$ cat config.mk
export PLATFORM = asap7
export DESIGN_NAME = riscv_decode_ctrl
export DESIGN_NICKNAME = d
export VERILOG_FILES = /design/src/rtl/riscv_ctrl_pkg.sv /design/src/rtl/riscv_decode_ctrl_adder_xlen.sv /design/src/rtl/riscv_decode_ctrl.sv
export SDC_FILE = /design/constraint.sdc
export NUM_CORES = 1
export LEC_CHECK = 0
export ABC_AREA = 0
export ABC_CLOCK_PERIOD_IN_PS = 640
export BUFFER_PORTS_ARGS = -buffer_cell BUFx2_ASAP7_75t_R
export CORE_MARGIN = 1.2
export CORE_UTILIZATION = 35
export CORNER = WC
export CTS_BUF_LIST = BUFx8_ASAP7_75t_R
export CTS_CLUSTER_SIZE = 8
export DETAILED_ROUTE_END_ITERATION = 8
export SLEW_MARGIN = 20
export SYNTH_ARGS = -nofsm -noshare
export SYNTH_HDL_FRONTEND = slang
export SYNTH_SLANG_ARGS = --single-unit
export TNS_END_PERCENT = 1
$ cat constraint.sdc
# times in ps, capacitances in fF
create_clock -name clk -period 640 [get_ports clk]
set_input_delay 0 -clock clk [delete_from_list [all_inputs] [get_ports clk]]
set_output_delay 0 -clock clk [all_outputs]
set_load 1 [all_outputs]
$ cat src/rtl/riscv_ctrl_pkg.sv
// Shared constants and types for the decode-stage control block:
// opcodes, ALUOp encodings, ALU operation codes and the control bundle.
package riscv_ctrl_pkg;

  localparam logic [6:0] OP_RTYPE  = 7'b0110011;
  localparam logic [6:0] OP_ITYPE  = 7'b0010011;
  localparam logic [6:0] OP_LOAD   = 7'b0000011;
  localparam logic [6:0] OP_STORE  = 7'b0100011;
  localparam logic [6:0] OP_BRANCH = 7'b1100011;

  localparam logic [1:0] ALUOP_ADD   = 2'b00;
  localparam logic [1:0] ALUOP_SUB   = 2'b01;
  localparam logic [1:0] ALUOP_FUNCT = 2'b10;

  localparam logic [3:0] ALU_AND = 4'b0000;
  localparam logic [3:0] ALU_OR  = 4'b0001;
  localparam logic [3:0] ALU_ADD = 4'b0010;
  localparam logic [3:0] ALU_SLL = 4'b0011;
  localparam logic [3:0] ALU_XOR = 4'b0100;
  localparam logic [3:0] ALU_SRL = 4'b0101;
  localparam logic [3:0] ALU_SUB = 4'b0110;

  typedef struct packed {
    logic       alu_src;
    logic       mem_to_reg;
    logic       reg_write;
    logic       mem_read;
    logic       mem_write;
    logic       branch;
    logic [1:0] alu_op;
  } ctrl_t;

endpackage

$ cat src/rtl/riscv_decode_ctrl_adder_xlen.sv
// Plain XLEN-bit adder; carry-out is dropped so results wrap modulo 2^XLEN.
module adder_xlen #(
  parameter int XLEN = 64
) (
  input  logic [XLEN-1:0] a,
  input  logic [XLEN-1:0] b,
  output logic [XLEN-1:0] sum
);

  assign sum = a + b;

endmodule

$ cat src/rtl/riscv_decode_ctrl.sv
// Decode-stage control: main decode, ALU control and PC adders, registered
// into ID/EX. Define DECODE_FLUSH_EN to add a flush input that bubbles control.
module riscv_decode_ctrl
  import riscv_ctrl_pkg::*;
#(
  parameter int XLEN = 64
) (
  input  logic            clk,
  input  logic            reset,
`ifdef DECODE_FLUSH_EN
  input  logic            flush,
`endif
  input  logic [6:0]      opcode,
  input  logic [3:0]      funct,
  input  logic [XLEN-1:0] pc,
  input  logic [XLEN-1:0] imm,
  output logic            branch,
  output logic            mem_read,
  output logic            mem_to_reg,
  output logic            mem_write,
  output logic            alu_src,
  output logic            reg_write,
  output logic [1:0]      alu_op,
  output logic [3:0]      operation,
  output logic [XLEN-1:0] pc_plus4,
  output logic [XLEN-1:0] branch_target
);

  localparam logic [XLEN-1:0] PC_STEP = XLEN'(4);

  ctrl_t           ctrl_p0;
  ctrl_t           ctrl_ld_p0;
  logic [3:0]      op_p0;
  logic [XLEN-1:0] imm_shl_p0;
  logic [XLEN-1:0] pc4_p0;
  logic [XLEN-1:0] bt_p0;

  ctrl_t           ctrl_p1;
  logic [3:0]      op_p1;
  logic [XLEN-1:0] pc4_p1;
  logic [XLEN-1:0] bt_p1;

  // Stage p0: combinational decode of the instruction in ID
  always_comb begin
    ctrl_p0 = '0;
    case (opcode)
      OP_RTYPE: begin
        ctrl_p0.reg_write = 1'b1;
        ctrl_p0.alu_op    = ALUOP_FUNCT;
      end
      OP_ITYPE: begin
        ctrl_p0.alu_src   = 1'b1;
        ctrl_p0.reg_write = 1'b1;
        ctrl_p0.alu_op    = ALUOP_ADD;
      end
      OP_LOAD: begin
        ctrl_p0.alu_src    = 1'b1;
        ctrl_p0.mem_to_reg = 1'b1;
        ctrl_p0.reg_write  = 1'b1;
        ctrl_p0.mem_read   = 1'b1;
        ctrl_p0.alu_op     = ALUOP_ADD;
      end
      OP_STORE: begin
        ctrl_p0.alu_src   = 1'b1;
        ctrl_p0.mem_write = 1'b1;
        ctrl_p0.alu_op    = ALUOP_ADD;
      end
      OP_BRANCH: begin
        ctrl_p0.branch = 1'b1;
        ctrl_p0.alu_op = ALUOP_SUB;
      end
      default: ctrl_p0 = '0;
    endcase
  end

  // ALU control follows the freshly decoded ALUOp, not the registered copy
  always_comb begin
    op_p0 = ALU_ADD;
    case (ctrl_p0.alu_op)
      ALUOP_ADD: op_p0 = ALU_ADD;
      ALUOP_SUB: op_p0 = ALU_SUB;
      ALUOP_FUNCT: begin
        case (funct)
          4'b0000: op_p0 = ALU_ADD;
          4'b1000: op_p0 = ALU_SUB;
          4'b0111: op_p0 = ALU_AND;
          4'b0110: op_p0 = ALU_OR;
          4'b0100: op_p0 = ALU_XOR;
          4'b0001: op_p0 = ALU_SLL;
          4'b0101: op_p0 = ALU_SRL;
          default: op_p0 = ALU_ADD;
        endcase
      end
      default: op_p0 = ALU_ADD;
    endcase
  end

`ifdef DECODE_FLUSH_EN
  assign ctrl_ld_p0 = flush ? '0 : ctrl_p0;
`else
  assign ctrl_ld_p0 = ctrl_p0;
`endif

  assign imm_shl_p0 = imm << 1;

  adder_xlen #(.XLEN(XLEN)) u_pc_plus4 (
    .a   (pc),
    .b   (PC_STEP),
    .sum (pc4_p0)
  );

  adder_xlen #(.XLEN(XLEN)) u_branch_target (
    .a   (pc),
    .b   (imm_shl_p0),
    .sum (bt_p0)
  );

  // Stage p1: ID/EX boundary registers
  always_ff @(posedge clk or negedge reset) begin
    if (!reset) begin
      ctrl_p1 <= '0;
      op_p1   <= '0;
      pc4_p1  <= '0;
      bt_p1   <= '0;
    end else begin
      ctrl_p1 <= ctrl_ld_p0;
      op_p1   <= op_p0;
      pc4_p1  <= pc4_p0;
      bt_p1   <= bt_p0;
    end
  end

  assign alu_src       = ctrl_p1.alu_src;
  assign mem_to_reg    = ctrl_p1.mem_to_reg;
  assign reg_write     = ctrl_p1.reg_write;
  assign mem_read      = ctrl_p1.mem_read;
  assign mem_write     = ctrl_p1.mem_write;
  assign branch        = ctrl_p1.branch;
  assign alu_op        = ctrl_p1.alu_op;
  assign operation     = op_p1;
  assign pc_plus4      = pc4_p1;
  assign branch_target = bt_p1;

endmodule

# ---- Word level (Yosys, flattened, before mapping)
# Cells that the tools add are included.
dict set report op_classes {
  eq_ne 13
  n_reduce_logical 2
  muxes 8
  addsub 2
}
# op count
set op_table {}
lappend op_table {{$add A64 B3 Y64 const B} 1}
lappend op_table {{$add A64 B64 Y64} 1}
lappend op_table {{$pmux W3 S6} 1}
lappend op_table {{$eq A4 B3 Y1 const B} 4}
lappend op_table {{$eq A7 B6 Y1 const B} 2}
lappend op_table {{$eq A7 B2 Y1 const B} 1}
lappend op_table {{$eq A7 B5 Y1 const B} 1}
lappend op_table {{$eq A7 B7 Y1 const B} 1}
lappend op_table {{$pmux W3 S2} 1}
lappend op_table {{$reduce_or A3 Y1} 2}
lappend op_table {{$mux W1} 5}
lappend op_table {{$eq A4 B1 Y1 const B} 1}
lappend op_table {{$eq A4 B4 Y1 const B} 1}
lappend op_table {{$pmux W2 S2} 1}
lappend op_table {{$eq A2 B1 Y1 const B} 1}
lappend op_table {{$eq A2 B2 Y1 const B} 1}
dict set report totals {
  elab_cells 34
  out_inout_bits 140
  register_bits 139
  in_bits 141
}

# ---- Depth between registers and ports, before layout
# Gate-level depths: netlist of the first run.
dict set report depth {
  ltp_word 4
  ltp_mapped 10
}

# ---- Cells and area by module
# From an unflattened synthesis of the first run, not the netlist that was laid out.
dict set report hier_totals {
  cells_unflattened 1784
  area_unflattened_um2 226.661
}
# mod n_inst seq_area_each_um2 area_each_um2 cells_per_inst
set by_module_without_submodules {}
lappend by_module_without_submodules {{adder_xlen (u_pc_plus4)} 1 0.000 83.500 743}
lappend by_module_without_submodules {{adder_xlen (u_branch_target)} 1 0.000 82.537 735}
lappend by_module_without_submodules {riscv_decode_ctrl 1 51.934 60.624 306}

# ---- Worst setup path after synthesis of the first run
# Ideal clock, no wire load.
dict set report synth_timing {
  path_type {in2reg}
  startpoint {in pc[3]}
  endpoint {reg pc4_p1[57] (netlist: pc_plus4[57])}
  arrival_ps 492.2
  required_ps 602.3
  n_path_buf 1
  stages 9
  slack_ps 110.1
  cell_sequence {BUFx6f > AND5x2 > AND5x2 > AND5x2 > AND4x2 > AND2x4 > AND4x2 > AND3x2 > XOR2x1}
}
dict set report synth_via {
  elab_chain_len 1
}
# element line
set synth_rtl {}
lappend synth_rtl {{start: declaration} riscv_decode_ctrl.sv:15} ;# input logic [XLEN-1:0] pc,
lappend synth_rtl {{$add A64 B3 Y64} riscv_decode_ctrl_adder_xlen.sv:10} ;# assign sum = a + b;
lappend synth_rtl {{named net pc4_p0[57]} riscv_decode_ctrl.sv:35} ;# logic [XLEN-1:0] pc4_p0;
lappend synth_rtl {{end signal: assignment} riscv_decode_ctrl.sv:128} ;# pc4_p1 <= pc4_p0;
lappend synth_rtl {{end: declaration} riscv_decode_ctrl.sv:40} ;# logic [XLEN-1:0] pc4_p1;
# The timed path passes the listed nets, and every way through them passes these cells.

# ---- Worst setup path after layout of the first run
dict set report layout_timing {
  startpoint {in pc[1]}
  endpoint {reg bt_p1[59] (netlist: branch_target[59])}
}
dict set report layout_via {
  elab_chain_len 1
}
# element line
set layout_rtl {}
lappend layout_rtl {{$add A64 B64 Y64} riscv_decode_ctrl_adder_xlen.sv:10}
lappend layout_rtl {{named net bt_p0[59]} riscv_decode_ctrl.sv:36} ;# logic [XLEN-1:0] bt_p0;
lappend layout_rtl {{end signal: assignment} riscv_decode_ctrl.sv:129} ;# bt_p1 <= bt_p0;
lappend layout_rtl {{end: declaration} riscv_decode_ctrl.sv:41} ;# logic [XLEN-1:0] bt_p1;
# The timed path passes the listed nets, and every way through them passes these cells.

==> results of run 1 <==
-- kinds of logic after synthesis --
logic type	count (synthesis)	share of synthesized area
and+or+nand+nor	372	0.213
AOI/OAI and AO/OA	241	0.163
buffers and inverters	210	0.0725
xor gates and xnor gates	186	0.184
DFF	136	0.317
adders and majority gates	62	0.0505
other	2	0.000538
-- routing by layer --
metal / vias to the layer above / share of wire / global-route usage
M7: - / 0 / 0
M4: 206 / 0.078 / 0.0308
M5: 0 / 0.055 / 0.0379
M6: 0 / 0 / 0
M3: 755 / 0.49 / 0.195
M2: 7433 / 0.37 / 0.203
M1: 5268 / - / -
-- critical path, cell delays in order --
cell and delay (ps):
BUFx2 24, BUFx2 28, BUFx2 27, BUFx2 33, AND2x2 38, FAx1 37
INVx1 30, AO221x1 64, AO32x1 58, AO32x1 59, OA21x2 50, AO21x1 49
AO221x1 58, XOR2x2 52
-- layout by cell type (no fill, tap or decap), types with 4 or more instances in the layout --
| cell | Yosys | final |
|---|---|---|
| OR3x1 | 5 | 5 |
| INVx1 | 153 | 155 |
| AND2x2 | 134 | 134 |
| AND4x2 | 6 | 6 |
| INVx4 | 0 | 4 |
| MAJx2 | 61 | 61 |
| OAI21x1 | 4 | 4 |
| OA21x2 | 14 | 14 |
| OA211x2 | 13 | 13 |
| AOI21x1 | 7 | 7 |
| BUFx8 | 0 | 19 |
| XOR2x2 | 136 | 136 |
| NAND2x1 | 32 | 32 |
| NOR2x1 | 7 | 7 |
| XNOR2x2 | 47 | 47 |
| DFFASRHQNx1 | 136 | 136 |
| AO21x1 | 136 | 136 |
| INVx5 | 0 | 4 |
| AO221x1 | 44 | 44 |
| AND4x1 | 51 | 51 |
| BUFx2 | 29 | 549 |
| TIEHIx1 | 1 | 136 |
| OR2x2 | 24 | 24 |
| AND3x1 | 95 | 95 |
| AO32x1 | 6 | 6 |
| AND5x1 | 4 | 4 |
-- sequential cells by signal, summed over array words and instances (netlist names) --
| signal | count |
|---|---|
| mem_write | 1 |
| reg_write | 1 |
| pc_plus4 | 63 |
| alu_src | 1 |
| operation | 3 |
| mem_read | 1 |
| branch_target | 64 |
| alu_op | 2 |
-- through the flow --
stage,util,power [uW]
after detailed placement,0.413,443
after floorplan,-,372
final,0.465,629
after CTS,0.465,633
after global placement,0.413,443
after global routing,0.465,654
-- final cells by class --
cell class | count | area [um2] | area share
inverters | 153 | 6.69 | 0.0314
well taps | 158 | 4.61 | 0.0216
multi-input cells | 861 | 99.1 | 0.465
tie cells | 137 | 5.99 | 0.0281
repair buffers | 552 | 40.5 | 0.190
clock buffers | 18 | 3.15 | 0.0148
flip-flops and latches | 136 | 51.6 | 0.242
clock inverters | 14 | 1.63 | 0.00766
-- repair_timing --
| item | 4_1_cts | 5_1_grt |
|---|---|---|
| hold endpoints to repair | 195 | 3 |
| hold buffers | 260 | 3 |
| setup endpoints to repair | 0 | 0 |
-- power breakdown --
part | internal (uW) | switching, uW | total (uW)
clock network | 83.1 | 85.2 | 168
logic | 137 | 119 | 258
registers | 195 | 7.72 | 203
-- how the worst max path moves through the flow --
stage	from	depth (start not counted)	to
after floorplan	pc[3]	9	pc_plus4[57]
after global placement	pc[17]	9	pc_plus4[57]
after detailed placement	pc[17]	9	pc_plus4[63]
after CTS	pc[1]	14	branch_target[59]
after global routing	pc[1]	14	branch_target[59]
final	pc[1]	14	branch_target[59]
==> results.tsv, run 1 <==
metric	value	unit
vias	13662	
period_share	0.856	
drtIter0Drc	264	
setup_tns	0	ps
cts_buffers	17	
m4_length	358	um
wl_per_cell	2.28	um
drc	0	
grt_start_max_net_pins	67	
m3_length	2280	um
whs	6.82	ps
grt_pass1_vias	12816	
synth_cells	1209	
hpwl	3640	um
holdPathStages	4	
fmax	1830	MHz
die_h	24.0	um
synth_top_area_share	0.317	
synth_seq_area_share	0.317	
criticalPathCategory	input port to flop	
gp_congestion	0.621	
place_ws	57.3	ps
place_area	189	um2
slew_viol_final	0	
end_kind	flop	
drtAntennaViolNets	0	
crit_path_start_kind	input port	
drive_above_1_share	0.553	
maxSlewHeadroom	0.493	
rows	79	
synthArstFlopShare	1.00	
die_w	24.0	um
drt-total-wl	4620	um
fp.dieArea	574	um2
grt_overflow	0	
ys_ff_latch	136	
p_per_area	2950	mW/mm2
dp_cells	1734	
yosys.area.top_type	DFFASRHQNx1	
grt_pass1_wl	6940	um
drv_cap	0	
pin_count	281	
portBuffers	278	
synthTopCellsByArea	DFFASRHQNx1 32%, XOR2x2 13%, AO21x1 7.3%, AND2x2 7.2%, AND3x1 5.1%	
start_util	0.355	
ys_warn_count	1	
stdcell_count	2029	
synthTopCellsByCount	153 x INVx1, 136 x AO21x1, 136 x DFFASRHQNx1, 136 x XOR2x2, 134 x AND2x2	
worstMarginPinSlew	162	ps
grt_usage	0.0954	
wl_m2	1720	um
drt-vias-per-instance	6.73	
netlist_area	163	um2
arrival	612	ps
vdd_drop_max	2.09	mV
htreeDepth	4	
cts_tree	done	
cts_setup_buffers	0	
hp-start	pc[41]	
core	458	um2
syn_avg_cell_area	0.134	um2
worstHoldEndpoint	pc_plus4[43]	
hold_viol_final	0	
diodes	0	
cts_sinks	136	
area_growth	31.2	%
hp-class	input port to flop	
fin_area	213	um2
power_leakage	2.13	uW
num-fill-cells	2413	
yosysMostFrequentCell	INVx1	
setup_ws	92.1	ps
root_buffer	BUFx8	
fin_crit	548	ps
fin_nets	2000	
rsz0062_at_grt	no	
synth_flop_cell	DFFASRHQNx1	
worst-path-max-fanout	4	
cts_buffer_depth	2	
setup_violations	0	
synth.lib_cells_used.distinct	48	
clk_pin_slew_worst_paths	26	ps
worst_ep_required_time	704	ps
outcome	completed	
dr.pass1.iters	4	
(Power assumes the default switching activity.)
==> run 2, diff against run 1 <==
CORE_MARGIN = 1   (was 1.2)
CORE_UTILIZATION = 55   (was 35)
PLACE_DENSITY_LB_ADDON = 0.2   (was default)
==> run 2 against run 1 <==
  * Sequential power barely moved
  * Die area fell by 36%
  * Utilization rose by 26 points
  * Non-clock buffer count fell by 31
  * Hold slack got worse by 2.1 ps
  * Maximum frequency rose by 1.0%
==> results.tsv, run 2 (synthesis gave the netlist of run 1 again) <==
metric	value	unit	change
drtAntennaViolNets	0		unchanged
arrival	601	ps	-10 ps
dp_cells	1696		-2.2%
grt_start_max_net_pins	73		+9.0%
m3_length	2140	um	-6.0%
root_buffer	BUFx8		
worst-path-max-fanout	11		+7
pin_count	281		unchanged
stdcell_count	1966		-3.1%
end_kind	flop		
start_util	0.558		+0.204
rsz0062_at_grt	no		
vdd_drop_max	1.65	mV	-21%
hpwl	3110	um	-15%
grt_pass1_wl	6270	um	-9.8%
worstMarginPinSlew	222	ps	+59.4 ps
post-route-util	0.720		+0.255
fp.dieArea	368	um2	-36%
layout_commonest_cell	BUFx2		
p_per_area	2990	mW/mm2	+1.3%
drc	0		unchanged
die_w	19.2	um	-20%
area_growth	29.1	%	
drv_cap	0		unchanged
m4_length	394	um	+10%
cts_buffers	17		unchanged
total_power	627	uW	-0.31%
period_share	0.848		-0.00845
hold_viol_final	0		unchanged
grt_overflow	0		unchanged
portBuffers	278		unchanged
drive_above_1_share	0.546		-0.00645
clk_pin_slew_worst_paths	24	ps	-2 ps
final_cell_mix	518 x BUFx2, 153 x INVx1		
vias	13661		-0.0073%
wl_m2	1340	um	-22%
diodes	0		unchanged
largest_register_ff_count	64		unchanged
core	291	um2	-36%
whs	4.68	ps	-2.14 ps
setup_violations	0		unchanged
cts_sinks	136		unchanged
hp-class	input port to flop		
crit_path_start_kind	input port		
drt-vias-per-instance	6.95		+3.2%
fmax	1840	MHz	+1.0%
maxSlewHeadroom	0.307		-0.186
fin_crit	543	ps	-5.41 ps
wl_per_cell	2.08	um	-8.6%
slew_viol_final	0		unchanged
fin_nets	1969		-1.6%
outcome	completed		
die_h	19.2	um	-20%
grt_usage	0.133		+0.0380
grt_pass1_vias	12757		-0.46%
worst_ep_required_time	699	ps	-5 ps
gp_congestion	0.609		-1.9%
crit_start	pc[15]		
htreeDepth	4		unchanged
cts_buffer_depth	2		unchanged
drtIter0Drc	368		+39%
cts_tree	done		
num-fill-cells	1572		-35%
criticalPathCategory	input port to flop		
power_leakage	2.10	uW	-1.2%
critical_path.endpoint	pc_plus4[63]		
setup_tns	0	ps	unchanged
rows	63		-20%
drt-total-wl	4090	um	-11%
dr.pass1.iters	4		unchanged
## run 2: how the worst min path moves through the flow
stage,startpoint,endpoint,slack (ps),depth (start not counted)
2_1_floorplan,reset,alu_op[0],-28,0
3_3_place_gp,pc[0],branch_target[0],7,1
3_5_place_dp,pc[0],branch_target[0],8,1
4_1_cts,imm[61],branch_target[62],0.3,4
5_1_grt,imm[21],branch_target[22],0.07,3
6_report,imm[30],branch_target[31],5,3
## run 2: repair_timing
item	4_1_cts	5_1_grt
hold buffers	235	3
endpoints found under the hold margin	182	3
setup endpoints to repair	0	0
setup buffers	0	0
## run 2: cell type report
type	instances	area, um2	area share
Multi-Input combinational cell	861	99.1	0.473
Sequential cell	136	51.6	0.246
Timing Repair Buffer	521	38.2	0.182
Inverter	153	6.69	0.0319
Tie cell	137	5.99	0.0286
Tap cell	126	3.67	0.0175
Clock buffer	19	3.32	0.0158
Clock inverter	13	1.18	0.00563
## run 2: routing by layer
layer / up-vias / track usage
M3: 921 / 0.296
M1: 5205 / -
M4: 203 / 0.0337
M5: 2 / 0.0456
M2: 7330 / 0.272
M7: - / 0
M6: 0 / 0
## run 2: per-stage QoR
step                      cell area, um2  worst slack, ps
final                                210             97.5
after global routing                 210             93.4
after CTS                            210              111
after detailed placement             188             60.2
after global placement               188             65.1
after floorplan                      168              110
## run 2: report_power, final
group          total (uW)  internal (uW)  switching [uW]
sequential            203            195            7.46
clock                 171           86.9            84.0
combinational         253            135             116
total                 627            417             208
## run 2: critical path, cell delays in order
cell and delay (ps):
BUFx2 20, BUFx2 47, AND5x1 73, AND4x1 86
AND5x2 81, AND4x2 74, AND2x4 39, AND4x2 62
AND3x2 49, XOR2x1 34, BUFx2 29
==> run 3, diff against run 2 <==
ABC_CLOCK_PERIOD_IN_PS = 531   (was 640)
clock period = 531 ps   (was 640 ps; I/O delays follow)
==> run 3 against run 2 <==
  * Global-route usage increased by 0.19 points
  * Sequential share of layout area decreased by 0.20 points
  * Critical path depth unchanged
  * Sequential power increased by 21%
  * Design area increased by 0.82%
  * Routed wire length increased by 1.0%
  * First-iteration DRC count increased by 1.4%
==> results.tsv, run 3 (synthesis gave the netlist of run 1 again) <==
metric	value	unit	change
drc	0		unchanged
stdcell_count	1987		+1.1%
cts_sinks	136		unchanged
gp_congestion	0.601		-1.2%
dr.pass1.iters	4		unchanged
fin_crit	484	ps	
layout_commonest_cell	BUFx2		
clk_pin_slew_worst_paths	24	ps	about the same
final_cell_mix	531 x BUFx2, 153 x INVx1		
setup_tns	0	ps	unchanged
fp.dieArea	368	um2	unchanged
hpwl	3170	um	+1.9%
grt.m4_usage	0.0365		+0.00278
drive_above_1_share	0.551		+0.00512
drt-total-wl	4130	um	+1.0%
m2_usage	0.272		about the same
hold_viol_final	0		unchanged
crit_path_start_kind	input port		
worst_ep_required_time	589	ps	-110 ps
grt_start_max_net_pins	69		-5.5%
power_leakage	2.14	uW	+1.8%
cts_buffer_depth	2		unchanged
criticalPathCategory	input port to flop		
htreeDepth	4		unchanged
place_area	191	um2	+1.8%
fin_nets	1990		+1.1%
die_h	19.2	um	unchanged
root_buffer	BUFx8		
fin_area	211	um2	+0.82%
rows	63		unchanged
rsz0062_at_grt	no		
diodes	0		unchanged
largest_register_ff_count	64		unchanged
worstMarginPinSlew	219	ps	-2.70 ps
vias	13805		+1.1%
worst-path-max-fanout	4		-7
end_kind	flop		
grt_pass1_vias	13010		+2.0%
grt_busiest_layer	M3		
grt_overflow	0		unchanged
drv_cap	0		unchanged
start_util	0.558		unchanged
cts_tree	done		
wl_per_cell	2.08	um	about the same
drt-vias-per-instance	6.95		about the same
drtAntennaViolNets	0		unchanged
arrival	542	ps	-60 ps
grt_usage	0.135		+0.00188
outcome	completed		
fmax	2070	MHz	
slew_viol_final	0		unchanged
period_share	0.911		
dp_cells	1739		+2.5%
maxSlewHeadroom	0.315		+0.00845
pin_count	281		unchanged
vdd_drop_max	1.87	mV	+13%
setup_violations	0		unchanged
total_power	754	uW	+20%
area_growth	30.1	%	
p_per_area	3570	mW/mm2	+19%
holdPathStages	3		unchanged
cts_buffers	17		unchanged
grt_pass1_wl	6360	um	+1.5%
portBuffers	278		unchanged
core	291	um2	unchanged
grt_use_m3	0.301		+0.00454
hp-class	input port to flop		
drtIter0Drc	373		+1.4%
die_w	19.2	um	unchanged
## run 3: layout make-up
cell class                      count  area (um2)
Clock buffer                       18        3.15
Fill cell                        1514        79.7
Tap cell                          126        3.67
Multi-Input combinational cell    861        99.1
Clock inverter                     14        1.22
Timing Repair Buffer              542        40.1
Tie cell                          137        5.99
Sequential cell                   136        51.6
Inverter                          153        6.69
## run 3: worst paths after layout
check / endpoint / slack (ps) / startpoint
worst max-delay path: pc_plus4[58] / 47 / pc[15]
worst min-delay path: branch_target[37] / 4 / imm[36]
max in group asynchronous: pc_plus4[58] / 432 / reset
min in group asynchronous: pc_plus4[7] / 6 / reset
## run 3: worst max-delay path, stage by stage
cell and delay (ps):
BUFx2 20, BUFx2 26, AND5x1 70, AND4x1 79, AND3x2 57, AND4x2 70
AND2x4 40, AND4x1 54, AND4x1 58, XOR2x1 36, BUFx2 28
## run 3: metal layers
layer	up-vias	routed length, um
M6	2	0
M4	217	422
M3	937	2150
M1	5248	-
M7	-	0
M5	6	222
M2	7395	1340
## run 3: metrics by stage
stage / hold WS, ps / util / setup slack, ps
CTS: 0.399 / 0.726 / 55.1
global route: 0.197 / 0.726 / 42.7
floorplan: -28.2 / - / 1.14
detailed placement: 6.91 / 0.657 / 6.52
finish: 4.37 / 0.726 / 47.5
global placement: 6.68 / 0.657 / 11.9
## run 3: power breakdown
part	leakage [uW]	switching [uW]	internal (uW)	total [uW]
Clock	0.0792	102	100	202
Combinational	1.73	140	165	307
Sequential	0.335	9.92	235	245
Total	2.14	252	500	754
## run 3: repair_timing
item / 4_1_cts / 5_1_grt
endpoints found under the setup margin: 0 / 0
hold buffers: 216 / 0
setup buffers: 0 / 0
endpoints found under the hold margin: 180 / 0
